$ cat src/rtl/int_div_32by16.sv
// Purpose: iterative 32/16 restoring divider, signed or unsigned, returning {remainder, quotient} with ov/zr/neg flags.
// Latency: fixed 18 cycles from the accept edge to done, error cases included; one quotient bit per ITER cycle.
// Backpressure: start is taken only while busy=0 (IDLE or DONE); start during busy is dropped, nothing is queued.
module int_div_32by16 #(
  parameter logic [31:0] ERR_PATTERN = 32'hDEADDEAD
) (
  input  logic        clk,
  input  logic        rst_n,
  input  logic        start,
  input  logic        sgn,
  input  logic [31:0] src0,
  input  logic [31:0] src1,
  output logic        busy,
  output logic        done,
  output logic [31:0] dst,
  output logic        ov,
  output logic        zr,
  output logic        neg
);

  typedef enum logic [2:0] {S_IDLE, S_LOAD, S_ITER, S_FIX, S_DONE} state_t;

  state_t state_q, state_d;

  logic        sgn_q, sgn_d;
  logic [31:0] dvd_q, dvd_d;
  logic [15:0] dvs_q, dvs_d;     // raw divisor until LOAD, magnitude afterwards
  logic [15:0] rem_q, rem_d;     // partial remainder
  logic [15:0] quo_q, quo_d;     // quotient shift register (low dividend bits shift out of the top)
  logic [3:0]  cnt_q, cnt_d;
  logic        qneg_q, qneg_d;
  logic        rneg_q, rneg_d;
  logic        err_q, err_d;
  logic [31:0] dst_q, dst_d;
  logic        ov_q, ov_d;
  logic        zr_q, zr_d;
  logic        neg_q, neg_d;

  logic [31:0] dvd_abs;
  logic [15:0] dvs_abs;
  logic [16:0] trial;
  logic [15:0] quo_fix;
  logic [15:0] rem_fix;
  logic        fix_err;

  // Upper divisor half is architecturally ignored.
  logic        unused_src1_hi;
  assign unused_src1_hi = ^src1[31:16];

  // State register.
  always_ff @(posedge clk or negedge rst_n) begin
    if (!rst_n) state_q <= S_IDLE;
    else        state_q <= state_d;
  end

  // Next-state: a fixed walk LOAD -> 16x ITER -> FIX -> DONE, re-entered straight from DONE on start.
  always_comb begin
    state_d = state_q;
    case (state_q)
      S_IDLE, S_DONE: state_d = start ? S_LOAD : S_IDLE;
      S_LOAD:         state_d = S_ITER;
      S_ITER:         state_d = (cnt_q == 4'd15) ? S_FIX : S_ITER;
      S_FIX:          state_d = S_DONE;
      default:        state_d = S_IDLE;
    endcase
  end

  // FSM outputs decoded from the registered state only, so no input reaches them combinationally.
  always_comb begin
    busy = (state_q == S_LOAD) || (state_q == S_ITER) || (state_q == S_FIX);
    done = (state_q == S_DONE);
  end

  assign dst = dst_q;
  assign ov  = ov_q;
  assign zr  = zr_q;
  assign neg = neg_q;

  // Datapath: operand capture, magnitude/sign setup, restoring iteration, sign fix-up and result latch.
  always_comb begin
    sgn_d  = sgn_q;
    dvd_d  = dvd_q;
    dvs_d  = dvs_q;
    rem_d  = rem_q;
    quo_d  = quo_q;
    cnt_d  = cnt_q;
    qneg_d = qneg_q;
    rneg_d = rneg_q;
    err_d  = err_q;
    dst_d  = dst_q;
    ov_d   = ov_q;
    zr_d   = zr_q;
    neg_d  = neg_q;

    dvd_abs = (sgn_q && dvd_q[31]) ? (~dvd_q + 32'd1) : dvd_q;
    dvs_abs = (sgn_q && dvs_q[15]) ? (~dvs_q + 16'd1) : dvs_q;
    trial   = {rem_q, quo_q[15]} - {1'b0, dvs_q};
    quo_fix = qneg_q ? (~quo_q + 16'd1) : quo_q;
    rem_fix = rneg_q ? (~rem_q + 16'd1) : rem_q;
    // Magnitude 0x8000 is only representable as a negative 16-bit quotient.
    fix_err = err_q || (sgn_q && ((!qneg_q && (quo_q > 16'h7FFF)) ||
                                  ( qneg_q && (quo_q > 16'h8000))));

    case (state_q)
      S_IDLE, S_DONE: begin
        if (start) begin
          sgn_d = sgn;
          dvd_d = src0;
          dvs_d = src1[15:0];
        end
      end
      S_LOAD: begin
        dvs_d  = dvs_abs;
        rem_d  = dvd_abs[31:16];
        quo_d  = dvd_abs[15:0];
        qneg_d = sgn_q && (dvd_q[31] ^ dvs_q[15]);
        rneg_d = sgn_q && dvd_q[31];
        // A high half >= divisor means the magnitude quotient needs more than 16 bits.
        err_d  = (dvs_q == 16'd0) || (dvd_abs[31:16] >= dvs_abs);
        cnt_d  = 4'd0;
      end
      S_ITER: begin
        cnt_d = cnt_q + 4'd1;
        if (!trial[16]) begin
          rem_d = trial[15:0];
          quo_d = {quo_q[14:0], 1'b1};
        end else begin
          rem_d = {rem_q[14:0], quo_q[15]};
          quo_d = {quo_q[14:0], 1'b0};
        end
      end
      S_FIX: begin
        if (fix_err) begin
          dst_d = ERR_PATTERN;
          ov_d  = 1'b1;
          zr_d  = 1'b0;
          neg_d = 1'b0;
        end else begin
          dst_d = {rem_fix, quo_fix};
          ov_d  = 1'b0;
          zr_d  = ({rem_fix, quo_fix} == 32'd0);
          neg_d = sgn_q && quo_fix[15];
        end
      end
      default: ;
    endcase
  end

  // Datapath registers; reset clears everything so an aborted divide leaves no trace.
  always_ff @(posedge clk or negedge rst_n) begin
    if (!rst_n) begin
      sgn_q  <= 1'b0;
      dvd_q  <= 32'd0;
      dvs_q  <= 16'd0;
      rem_q  <= 16'd0;
      quo_q  <= 16'd0;
      cnt_q  <= 4'd0;
      qneg_q <= 1'b0;
      rneg_q <= 1'b0;
      err_q  <= 1'b0;
      dst_q  <= 32'd0;
      ov_q   <= 1'b0;
      zr_q   <= 1'b0;
      neg_q  <= 1'b0;
    end else begin
      sgn_q  <= sgn_d;
      dvd_q  <= dvd_d;
      dvs_q  <= dvs_d;
      rem_q  <= rem_d;
      quo_q  <= quo_d;
      cnt_q  <= cnt_d;
      qneg_q <= qneg_d;
      rneg_q <= rneg_d;
      err_q  <= err_d;
      dst_q  <= dst_d;
      ov_q   <= ov_d;
      zr_q   <= zr_d;
      neg_q  <= neg_d;
    end
  end

endmodule
$ cat config.mk
export PLATFORM = ihp-sg13g2
export DESIGN_NAME = int_div_32by16
export DESIGN_NICKNAME = d
export VERILOG_FILES = /design/src/rtl/int_div_32by16.sv
export SDC_FILE = /design/constraint.sdc
export NUM_CORES = 1
export LEC_CHECK = 0
export BUFFER_PORTS_ARGS = -buffer_cell sg13g2_buf_2
export CAP_MARGIN = 10
export CORE_ASPECT_RATIO = 2
export CORE_UTILIZATION = 25
export DETAILED_ROUTE_END_ITERATION = 6
export PLACE_DENSITY = 0.38
export SYNTH_ARGS = -nofsm -noshare
export SYNTH_HDL_FRONTEND = slang
export SYNTH_SLANG_ARGS = --single-unit
$ cat constraint.sdc
create_clock -name clk -period 3.9 [get_ports clk]
set_input_delay 0.195 -clock clk [delete_from_list [all_inputs] [get_ports clk]]
set_output_delay 0.195 -clock clk [all_outputs]
set_load 0.01 [all_outputs]
==> Implementation_results.wiki, run 1 <==
{| class="wikitable"
! Metric !! Value
|-
| Simple-gate portion of the synthesized area || 0.2143
|-
| Post-route clock period utilization || 0.7543
|-
| Area after detailed placement || 16060 um2
|-
| Pins over their fanout limit || 1
|-
| Setup violation total in the final timing report || 0
|-
| GR Overflow Total || 0
|-
| Cell row count || 93
|-
| CTS tree || built
|-
| Post-route design area || 18820 um2
|-
| Starting density of the core || 0.2537
|-
| Area growth, synth to finish || 19.13%
|-
| Count of clock tree sinks || 126
|-
| Slew headroom || 0.7982
|-
| CTS clk-pin slew, worst paths || 20 ps
|-
| Worst IR Drop VDD || 13.31 mV
|-
| Pins Over Slew Limit || 0
|-
| Sum of buffers and inverters on the critical path || 1
|-
| Wire length of the first global-routing pass || 59.62 mm
|-
| Number of nets in the finished design || 1303
|-
| Number of global-route vias before repair || 7938
|-
| Main combinational cell family by area after synthesis || simple AND/OR/NAND/NOR gates
|-
| Post-layout instance count excluding filler cells || 1235
|-
| Worst Path Required || 4050 ps
|-
| Critical path fanouts, max || 6
|-
| Min Clock Period, post-route || 2942 ps
|-
| Core area || 62260 um2
|-
| Total area of multi-input combinational cells || 8029 um2
|-
| Category of the worst setup path launch point || flop
|-
| Unrepaired setup endpoints after global routing || no
|-
| FF+latch area || 6173 um2
|-
| Clock insertion delay at the later pin of the skew report || 310 ps
|-
| Via-per-instance ratio || 6.309
|-
| Diodes inserted || 0
|-
| Violation count after the first detailed-route iteration || 392
|-
| Total power || 8.943 mW
|-
| Post-synth net total || 1136
|-
| Antenna Nets Post-Route || 0
|-
| Run status || complete, but fails checks
|-
| Max Clock Freq || 339.9 MHz
|-
| Gate count after technology mapping || 1068
|-
| Setup TNS || 0 ps
|-
| Number of buffers inserted by port buffering || 88
|-
| Weighted congestion reported at the end of routability-driven placement || 0.4690
|-
| Crit path cell chain || nand2b_1 > a21oi_1 > a221oi_1 > o21ai_1 > nand4_1 > o21ai_1 > a221oi_1 > a21o_2 > nand4_1 > buf_1 > o21ai_1 > nand4_1
|-
| Number of antenna violations at the first check in global routing || 0
|-
| DRC violation count after routing || 0
|-
| Slew at the pin closest to its max-slew limit || 506.0 ps
|-
| Max-cap violation count || 0
|-
| WL per Instance || 32.46 um
|-
| Via count || 7792
|-
| Areal power density over the cells || 475.2 nW/um2
|-
| Final-report hold violation count || 0
|-
| Critical-path top delay cell || sg13g2_a221oi_1
|-
| Final WL || 40.09 mm
|-
| HPWL after detailed placement || 32.18 mm
|-
| Mux share of post-synthesis cell area || 0.03905
|-
| Worst hold path type || primary input to flop
|-
| Crit Reg-Reg Startpoint || dvs_q[0]$_DFFE_PN0P_
|-
| Seq/Total Area, Yosys || 0.3908
|-
| Critical setup path kind || flop to flop
|-
| Filler Cells Inserted || 4236
|-
| Placed cells || 1152
|-
| Maximum number of pins on one net before global-route repair || 17
|-
| Launch instance of the worst min-delay path || src0[27]
|-
| Number of distinct library cells after synthesis || 35
|-
| Number of top-level pins || 105
|-
| Worst Path Arrival || 3090 ps
|-
| Worst hold margin || 99.76 ps
|-
| Setup Skew || 24.30 ps
|-
| Family with the most delay on the worst path || compound AO/OA/AOI/OAI gates
|-
| Max stage delay on crit path || 460 ps
|-
| Timing startpoint of the critical path || dvs_q[0]$_DFFE_PN0P_
|-
| First-pass DRT Iterations || 4
|-
| Total die area || 83080 um2
|-
| Number of synthesized register bits || 126
|-
| Overall track demand over capacity in global routing || 0.06508
|-
| Setup bufs post-CTS || 0
|-
| Synthesis warning total || 1
|-
| Critical path capture point type || flop
|-
| Post-Syn Area || 15800 um2
|-
| Count of hold-fix buffers inserted at cts || 0
|-
| Violations in the final reports || max-fanout violations
|-
| Number of buffers created by CTS || 49
|-
| Die Y-Extent || 390.5 um
|-
| Root Buffer || sg13g2_buf_16
|-
| Complex-gate fraction of the synthesized area || 0.1684
|-
| Leak pwr || 2820 nW
|-
| Number of H-tree levels || 5
|-
| Number of tap cells inserted || 0
|-
| Overall die width || 212.8 um
|-
| Per-instance average area after synthesis || 14.79 um2
|-
| Clk buf depth || 3
|-
| Post-cts repair resize count || 0
|-
| Share of cells above drive strength 1 || 0.1198
|-
| Xor and xnor fraction of the mapped netlist area || 0.08638
|}
[flip-flops by register name, indices dropped and copies added (netlist names)]
register,flops
zr,1
sgn_q,1
rem_q,16
err_q,1
quo_q,16
ov,1
rneg_q,1
neg,1
dst,32
qneg_q,1
cnt_q,4
dvs_q,16
state_q,3
dvd_q,32
[kinds of logic (layout without fill, tap and decap cells)]
| family | after synthesis | count (layout) |
|---|---|---|
| xor+xnor | 94 | 94 |
| flops | 126 | 126 |
| simple gates | 382 | 382 |
| buf+inv | 165 | 332 |
| compound gates | 267 | 267 |
| mux | 34 | 34 |
[worst register-to-register path, stage delays in order (launching register included)]
cell,delay [ps]
sg13g2_dfrbpq_1,230
sg13g2_nand2b_1,90
sg13g2_a21oi_1,130
sg13g2_a221oi_1,460
sg13g2_o21ai_1,150
sg13g2_nand4_1,80
sg13g2_o21ai_1,130
sg13g2_a221oi_1,460
sg13g2_a21o_2,190
sg13g2_nand4_1,380
sg13g2_buf_1,230
sg13g2_o21ai_1,130
sg13g2_nand4_1,120
[cell type report]
cell class                      count  share of cell area
Sequential cell                   126              0.3280
Clock inverter                      2           0.0005784
Timing Repair Buffer              222              0.1095
Clock buffer                       49              0.1181
Multi-Input combinational cell    777              0.4266
Inverter                           59             0.01726
[cell usage in the layout, fill, tap and decap left out, types with 35 or more instances in the layout]
cell	instances
sg13g2_a21oi_1	35
sg13g2_a22oi_1	50
sg13g2_buf_1	102
sg13g2_buf_16	49
sg13g2_buf_2	88
sg13g2_dfrbpq_1	126
sg13g2_inv_1	59
sg13g2_nand2_1	84
sg13g2_nor2_1	77
sg13g2_nor3_1	54
sg13g2_o21ai_1	149
sg13g2_xnor2_1	68
[power breakdown]
| group | internal, mW | switching, mW | total (mW) |
|---|---|---|---|
| Clock | 1.82 | 0.598 | 2.42 |
| Sequential | 2.62 | 0.465 | 3.09 |
| Combinational | 1.37 | 2.06 | 3.44 |
| Total | 5.81 | 3.13 | 8.94 |
[worst paths after layout]
| path | to | slack, ps | depth (start not counted) |
|---|---|---|---|
| hold / removal | dvd_q[27]$_DFFE_PN0P_ | 100 | 2 |
| setup / recovery | rem_q[5]$_DFFE_PN0P_ | 960 | 12 |
| min in group asynchronous | dvd_q[17]$_DFFE_PN0P_ | 150 | 1 |
| hold reg to reg | zr$_DFFE_PN0P_ | 290 | 2 |
| setup reg to reg | rem_q[5]$_DFFE_PN0P_ | 960 | 12 |
| max in group asynchronous | zr$_DFFE_PN0P_ | 2780 | 5 |
[routing by layer]
layer	vias up	global-route usage	wire length (um)
Metal1	4115	-	-
Metal2	3541	0.1759	23130
Metal3	130	0.09024	15520
Metal4	6	0.002648	1413
Metal5	-	0	23
[Yosys cell counts]
| cell type | count | area (um2) |
|---|---|---|
| sg13g2_or4_1 | 7 | 101.6 |
| sg13g2_inv_2 | 2 | 14.52 |
| sg13g2_nand4_1 | 21 | 228.6 |
| sg13g2_dfrbpq_1 | 126 | 6173 |
| sg13g2_buf_2 | 8 | 72.58 |
| sg13g2_xnor2_1 | 68 | 987.0 |
| sg13g2_dlygate4sd2_1 | 1 | 14.52 |
| sg13g2_nand3_1 | 31 | 281.2 |
| sg13g2_a22oi_1 | 50 | 542.4 |
| sg13g2_buf_16 | 3 | 136.1 |
| sg13g2_buf_4 | 10 | 145.2 |
| sg13g2_or3_1 | 4 | 50.80 |
| sg13g2_a21o_1 | 17 | 215.9 |
| sg13g2_mux2_1 | 34 | 616.9 |
| sg13g2_nand2b_1 | 25 | 226.8 |
| sg13g2_inv_1 | 57 | 310.3 |
| sg13g2_and4_1 | 3 | 43.55 |
| sg13g2_nand2_1 | 84 | 609.6 |
| sg13g2_a21o_2 | 2 | 29.03 |
| sg13g2_nor3_1 | 54 | 489.9 |
| sg13g2_o21ai_1 | 149 | 1352 |
| sg13g2_nor2b_2 | 3 | 38.10 |
| sg13g2_a21oi_1 | 35 | 317.5 |
| sg13g2_nor2_1 | 77 | 558.8 |
| sg13g2_and3_1 | 3 | 38.10 |
| sg13g2_or2_1 | 6 | 54.43 |
| sg13g2_nor2b_1 | 19 | 172.4 |
| sg13g2_buf_1 | 66 | 479.0 |
| sg13g2_nor4_1 | 12 | 130.6 |
| sg13g2_nand3b_1 | 3 | 38.10 |
| sg13g2_buf_8 | 18 | 424.6 |
| sg13g2_nor4_2 | 4 | 87.09 |
| sg13g2_and2_1 | 26 | 235.9 |
| sg13g2_xor2_1 | 26 | 377.4 |
| sg13g2_a221oi_1 | 14 | 203.2 |
[stage by stage]
stage	setup WS [ps]	util
after floorplan	1789	-
after global placement	944.0	0.2580
after detailed placement	963.2	0.2580
after CTS	934.4	0.2939
after global routing	582.7	0.3023
final	958.1	0.3023
No activity file was read; power rests on OpenSTA's default activity.
==> inputs of run 2 (changes only) <==
ABC_AREA = 1   (was not set)
PLACE_DENSITY = 0.39   (was 0.38)
clock period = 2.97 ns   (was 3.9 ns; I/O delays follow)
==> Implementation_results.wiki, run 2 <==
{| class="wikitable"
! Metric !! Value
|-
| Run status || complete, but fails checks
|-
| Violations in the final reports || max-fanout violations
|-
| Post-Place Setup Slack || 242.4 ps
|-
| Max-cap violation count || 0
|-
| Pins over their fanout limit || 1
|-
| Areal power density over the cells || 621.2 nW/um2
|-
| Top-area cell type share of the netlist area || 0.4588
|-
| Leading cell type in the layout, fill and taps excluded || sg13g2_nand2_1
|-
| Category of the worst setup path launch point || flop
|-
| Slew headroom || 0.8632
|-
| Slew at the pin closest to its max-slew limit || 343.0 ps
|-
| Die Y-Extent || 363.1 um
|-
| Most used standard cells in the synthesized netlist || 129 x sg13g2_nand2_1, 127 x sg13g2_inv_1, 126 x sg13g2_dfrbpq_1
|-
| Min Clock Period, post-route || 2698 ps
|-
| Share of cells above drive strength 1 || 0.1432
|-
| Sum of buffers and inverters on the critical path || 21
|-
| Antenna Nets Post-Route || 0
|-
| Critical setup path kind || flop to flop
|-
| Clock insertion delay at the later pin of the skew report || 290 ps
|-
| Critical path capture point type || flop
|-
| Number of nets in the finished design || 1213
|-
| Number of synthesized register bits || 126
|-
| Cell repeated most along the worst path || sg13g2_buf_1
|-
| Core area || 53210 um2
|-
| Worst Setup Slack, final || 272.2 ps
|-
| WL per Instance || 27.09 um
|-
| Family with the most delay on the worst path || buffers and inverters
|-
| Worst IR Drop VDD || 28.40 mV
|-
| Final-report hold violation count || 0
|-
| Leak pwr || 2350 nW
|-
| Count of clock tree sinks || 126
|-
| Dominant cell by count in the synthesized netlist || sg13g2_nand2_1
|-
| Post-route clock period utilization || 0.9083
|-
| Worst hold path type || primary input to flop
|-
| Per-instance average area after synthesis || 14.22 um2
|-
| Cell taking the most area after synthesis || sg13g2_dfrbpq_1
|-
| Pins Over Slew Limit || 0
|-
| Max Clock Freq || 370.7 MHz
|-
| Post-Syn Area || 13460 um2
|-
| Number of tap cells inserted || 0
|-
| Area growth, synth to finish || 26.51%
|-
| CTS clk-pin slew, worst paths || 20 ps
|-
| Setup violation total in the final timing report || 0
|-
| Synth area leaders || sg13g2_dfrbpq_1 46%, sg13g2_xnor2_1 8.6%, sg13g2_nand2_1 7.0%
|-
| Overall die width || 199.0 um
|-
| Starting density of the core || 0.2529
|-
| Violation count after the first detailed-route iteration || 246
|-
| Worst Path Arrival || 2860 ps
|-
| Number of antenna violations at the first check in global routing || 0
|-
| Setup Skew || 6.758 ps
|-
| CTS tree || built
|-
| First-pass DRT Iterations || 4
|-
| Number of top-level pins || 105
|-
| Most frequent cells in the layout || 129 x sg13g2_nand2_1, 128 x sg13g2_inv_1, 126 x sg13g2_dfrbpq_1
|-
| Weighted congestion reported at the end of routability-driven placement || 0.4760
|-
| Number of distinct library cells after synthesis || 30
|-
| Worst Path Required || 3130 ps
|-
| Wire length of the first global-routing pass || 46.91 mm
|-
| Worst hold margin || 36.61 ps
|-
| Maximum number of pins on one net before global-route repair || 17
|-
| GR Overflow Total || 0
|-
| DRC violation count after routing || 0
|-
| Overall track demand over capacity in global routing || 0.05814
|-
| Clk buf depth || 3
|-
| Total die area || 72270 um2
|-
| Diodes inserted || 0
|-
| Area after detailed placement || 14420 um2
|-
| Number of global-route vias before repair || 6765
|-
| Via-per-instance ratio || 5.706
|-
| Max stage delay on crit path || 190 ps
|-
| Post-synth net total || 1014
|-
| Seq/Total Area, Yosys || 0.4588
|-
| Gate count after technology mapping || 946
|-
| Main flop type after synthesis || sg13g2_dfrbpq_1
|-
| Number of buffers created by CTS || 49
|-
| Cell row count || 86
|-
| Post-route design area || 17020 um2
|-
| Number of H-tree levels || 5
|-
| Critical path fanouts, max || 3
|-
| Number of buffers inserted by port buffering || 88
|-
| HPWL after detailed placement || 24.86 mm
|-
| Via count || 6533
|-
| Synthesis warning total || 1
|-
| Root Buffer || sg13g2_buf_16
|-
| Critical-path top delay cell || sg13g2_dfrbpq_1
|-
| Final WL || 31.02 mm
|}
## run 2: cell types whose count changed after synthesis, moves of 25 or more
cell,delta
sg13g2_nor2_1,+25
sg13g2_o21ai_1,-62
sg13g2_nand2_1,+45
sg13g2_mux2_1,-26
sg13g2_and2_1,-25
sg13g2_nor3_1,-48
sg13g2_a21oi_1,+32
sg13g2_a22oi_1,+26
sg13g2_inv_1,+70
## run 2: kinds of logic after synthesis
family / share of synthesized area
flip-flops: 0.4588
XOR/XNOR: 0.1014
buffers and inverters: 0.08308
AND/OR/NAND/NOR: 0.1772
AO/OA/AOI/OAI: 0.1672
multiplexers: 0.01227
## run 2: layer usage
metal   vias to the layer above  global-route usage  wire (um)
Metal5                        -                   0          0
Metal4                        0                   0        493
Metal1                     3594                   -          -
Metal2                     2885              0.1482      17270
Metal3                       54             0.08955      13250
## run 2: layout make-up
class / count / area, um2
flip-flops and latches: 126 / 6173
repair buffers: 200 / 1729
clock inverters: 2 / 10.89
clock buffers: 49 / 2223
fillers: 3614 / 36190
multi-input cells: 638 / 6165
inverters: 130 / 722.1
## run 2: where the power goes
part           switching, mW  internal (mW)  total [mW]
Sequential             0.464           3.37        3.83
Combinational           2.12           1.45        3.57
Clock                  0.788           2.39        3.18
## run 2: worst min-delay path, stage by stage
cell            delay (ps)
sg13g2_buf_2            50
sg13g2_nor2_1           30
sg13g2_a21oi_1          30
## run 2: metrics by stage
stage	instances	power, mW	utilization	TNS, ps
floorplan	946	6.347	-	0
global placement	1059	7.480	0.2711	0
detailed placement	1059	7.491	0.2711	0
CTS	1121	10.72	0.3164	0
global route	1145	11.34	0.3199	-89.84
finish	1145	10.57	0.3199	0
## run 2: path summary, 6_finish.rpt
| check | from | endpoint | cells past startpoint | slack, ps |
|---|---|---|---|---|
| min | src0[23] | dvd_q[23]$_DFFE_PN0P_ | 3 | 40 |
| min reg2reg | dst[29]$_DFFE_PN0P_ | dst[29]$_DFFE_PN0P_ | 2 | 280 |
| max | dvd_q[1]$_DFFE_PN0P_ | quo_q[14]$_DFFE_PN0P_ | 31 | 270 |
| max reg2reg | dvd_q[1]$_DFFE_PN0P_ | quo_q[14]$_DFFE_PN0P_ | 31 | 270 |
| min in group asynchronous | rst_n | cnt_q[1]$_DFFE_PN0P_ | 1 | 120 |
| max in group asynchronous | rst_n | dvs_q[8]$_DFFE_PN0P_ | 4 | 2020 |
## run 2: repair_timing
action | 4_1_cts | 5_1_grt
hold buffers | 11 | 0
setup endpoints to repair | 0 | 26
resized for setup | 0 | 6
endpoints found under the hold margin | 11 | 0
setup buffers | 0 | 24
==> inputs of run 3 (changes only) <==
CORE_ASPECT_RATIO = 1.25   (was 2)
==> Implementation_results.wiki, run 3 (synthesis gave the netlist of run 2 again) <==
{| class="wikitable"
! Metric !! Value
|-
| Metal2 layer wirelength in the final routing || 15.16 mm
|-
| Timing startpoint of the critical path || dvs_q[0]$_DFFE_PN0P_
|-
| Overall track demand over capacity in global routing || 0.05892
|-
| Core area || 53180 um2
|-
| Number of global-route vias before repair || 7224
|-
| Final-report hold violation count || 0
|-
| Worst hold margin || 14.73 ps
|-
| Most frequent cells in the layout || 129 x sg13g2_inv_1, 128 x sg13g2_nand2_1, 126 x sg13g2_dfrbpq_1
|-
| Worst hold path type || primary input to flop
|-
| Number of buffers created by CTS || 49
|-
| Count of clock tree sinks || 126
|-
| Run status || complete, but fails checks
|-
| Number of nets in the finished design || 1226
|-
| Critical setup path kind || flop to flop
|-
| Maximum number of pins on one net before global-route repair || 17
|-
| Violations in the final reports || max-fanout violations
|-
| Post-route design area || 16730 um2
|-
| Clk buf depth || 3
|-
| Via count || 6552
|-
| Final WL || 30.77 mm
|-
| Violation count after the first detailed-route iteration || 203
|-
| Wire length on Metal4 || 222 um
|-
| Max Clock Freq || 377.6 MHz
|-
| Via-per-instance ratio || 5.658
|-
| Setup TNS || 0 ps
|-
| Cell row count || 68
|-
| Worst Path Arrival || 2900 ps
|-
| Critical path capture point type || flop
|-
| Pins over their fanout limit || 1
|-
| Max stage delay on crit path || 200 ps
|-
| Starting density of the core || 0.2530
|-
| Cell count of the worst reg-to-reg path || 27
|-
| Worst-case hold path end point || dvs_q[2]$_DFFE_PN0P_
|-
| Overall die width || 242.5 um
|-
| Area growth, synth to finish || 24.31%
|-
| Unrepaired setup endpoints after global routing || no
|-
| Global routing Metal3 resource utilization || 0.1064
|-
| HPWL after detailed placement || 24.72 mm
|-
| Total power || 9.671 mW
|-
| Flop2flop setup slack || 320 ps
|-
| GR Overflow Total || 0
|-
| Leak pwr || 2358 nW
|-
| Share of cells above drive strength 1 || 0.1373
|-
| Weighted congestion reported at the end of routability-driven placement || 0.4768
|-
| Layer with the highest usage after global routing || Metal2
|-
| Number of antenna violations at the first check in global routing || 0
|-
| Min Clock Period, post-route || 2648 ps
|-
| Root Buffer || sg13g2_buf_8
|-
| Cell repeated most along the worst path || sg13g2_nand2_1
|-
| Areal power density over the cells || 578.1 nW/um2
|-
| Category of the worst setup path launch point || flop
|-
| Critical-path top delay cell || sg13g2_dfrbpq_1
|-
| Reg-to-reg critical path endpoint || rem_q[10]$_DFFE_PN0P_
|-
| Clock insertion delay at the later pin of the skew report || 370 ps
|-
| Slew headroom || 0.8554
|-
| WL per Instance || 26.57 um
|-
| Cell depth of the worst min-delay path || 3
|-
| Worst IR Drop VDD || 19.01 mV
|-
| Sum of buffers and inverters on the critical path || 3
|-
| Area after detailed placement || 14410 um2
|-
| Post-route clock period utilization || 0.8916
|-
| Wire length of the first global-routing pass || 47.84 mm
|-
| Number of buffers inserted by port buffering || 88
|-
| Critical path fanouts, max || 8
|-
| Global-route track usage on Metal4 || 0
|-
| Number of tap cells inserted || 0
|-
| Crit Reg-Reg Startpoint || dvs_q[0]$_DFFE_PN0P_
|-
| Antenna Nets Post-Route || 0
|-
| Number of top-level pins || 105
|-
| Number of H-tree levels || 5
|-
| CTS clk-pin slew, worst paths || 30 ps
|-
| Max-cap violation count || 0
|-
| GR Util Metal2 || 0.1310
|-
| Setup Skew || 6.813 ps
|-
| Total die area || 71390 um2
|-
| Setup violation total in the final timing report || 0
|-
| WL Metal3 || 15.37 mm
|-
| Family with the most delay on the worst path || simple AND/OR/NAND/NOR gates
|-
| DRC violation count after routing || 0
|-
| Pins Over Slew Limit || 0
|-
| First-pass DRT Iterations || 5
|-
| Leading cell type in the layout, fill and taps excluded || sg13g2_inv_1
|-
| CTS tree || built
|-
| Die Y-Extent || 294.4 um
|-
| Worst Path Required || 3220 ps
|-
| Launch instance of the worst min-delay path || src1[2]
|-
| Diodes inserted || 0
|-
| Slew at the pin closest to its max-slew limit || 362.5 ps
|}
## run 3: cell count changes in the layout (fill, tap and decap cells not counted)
cell                  delta
sg13g2_inv_2             -1
sg13g2_inv_1             +1
sg13g2_nand2_1           -1
sg13g2_dlygate4sd3_1    +37
sg13g2_buf_8            +33
sg13g2_buf_16           -33
sg13g2_buf_2             -5
sg13g2_nand2_2           +1
sg13g2_buf_1            -19
## run 3: worst max-delay path by stage
stage,to,depth (start not counted),slack [ps]
after CTS,rem_q[10]$_DFFE_PN0P_,27,260
after detailed placement,rem_q[10]$_DFFE_PN0P_,27,270
after floorplan,err_q$_DFFE_PN0P_,21,770
final,rem_q[10]$_DFFE_PN0P_,27,320
after global placement,err_q$_DFFE_PN0P_,21,300
after global routing,rem_q[10]$_DFFE_PN0P_,27,10
## run 3: power breakdown
| group | internal, mW | switching [mW] | total [mW] |
|---|---|---|---|
| clock network | 1.60 | 0.654 | 2.25 |
| registers | 3.37 | 0.474 | 3.84 |
| logic | 1.45 | 2.13 | 3.58 |
## run 3: cell type report
type	instances	area (um2)
clock buffers	49	1504
repair buffers	213	2150
multi-input cells	638	6169
inverters	130	720.3
clock inverters	2	10.89
fillers	3630	36450
flip-flops and latches	126	6173
## run 3: tightest hold or removal path, delay by kind of cell
kind	cells	cell delay [ps]
AOI/OAI and AO/OA	2	130
buffers and inverters	1	70
## run 3: through the flow
step             util  setup slack, ps  cells
2_1_floorplan       -            766.6    946
4_1_cts        0.3142            258.4   1157
3_3_place_gp   0.2710            296.8   1058
6_report       0.3146            321.9   1158
3_5_place_dp   0.2710            274.6   1058
5_1_grt        0.3146            14.30   1158
## run 3: routing by layer
| layer | share of wire | up-vias |
|---|---|---|
| Metal4 | 0.0072 | 6 |
| Metal5 | 0.00068 | - |
| Metal3 | 0.50 | 64 |
| Metal1 | - | 3608 |
| Metal2 | 0.49 | 2874 |
## run 3: what timing repair did
item	4_1_cts	5_1_grt
hold buffers	48	0
hold endpoints to repair	48	0
setup buffers	0	1
gates resized for setup	0	1
endpoints found under the setup margin	0	5
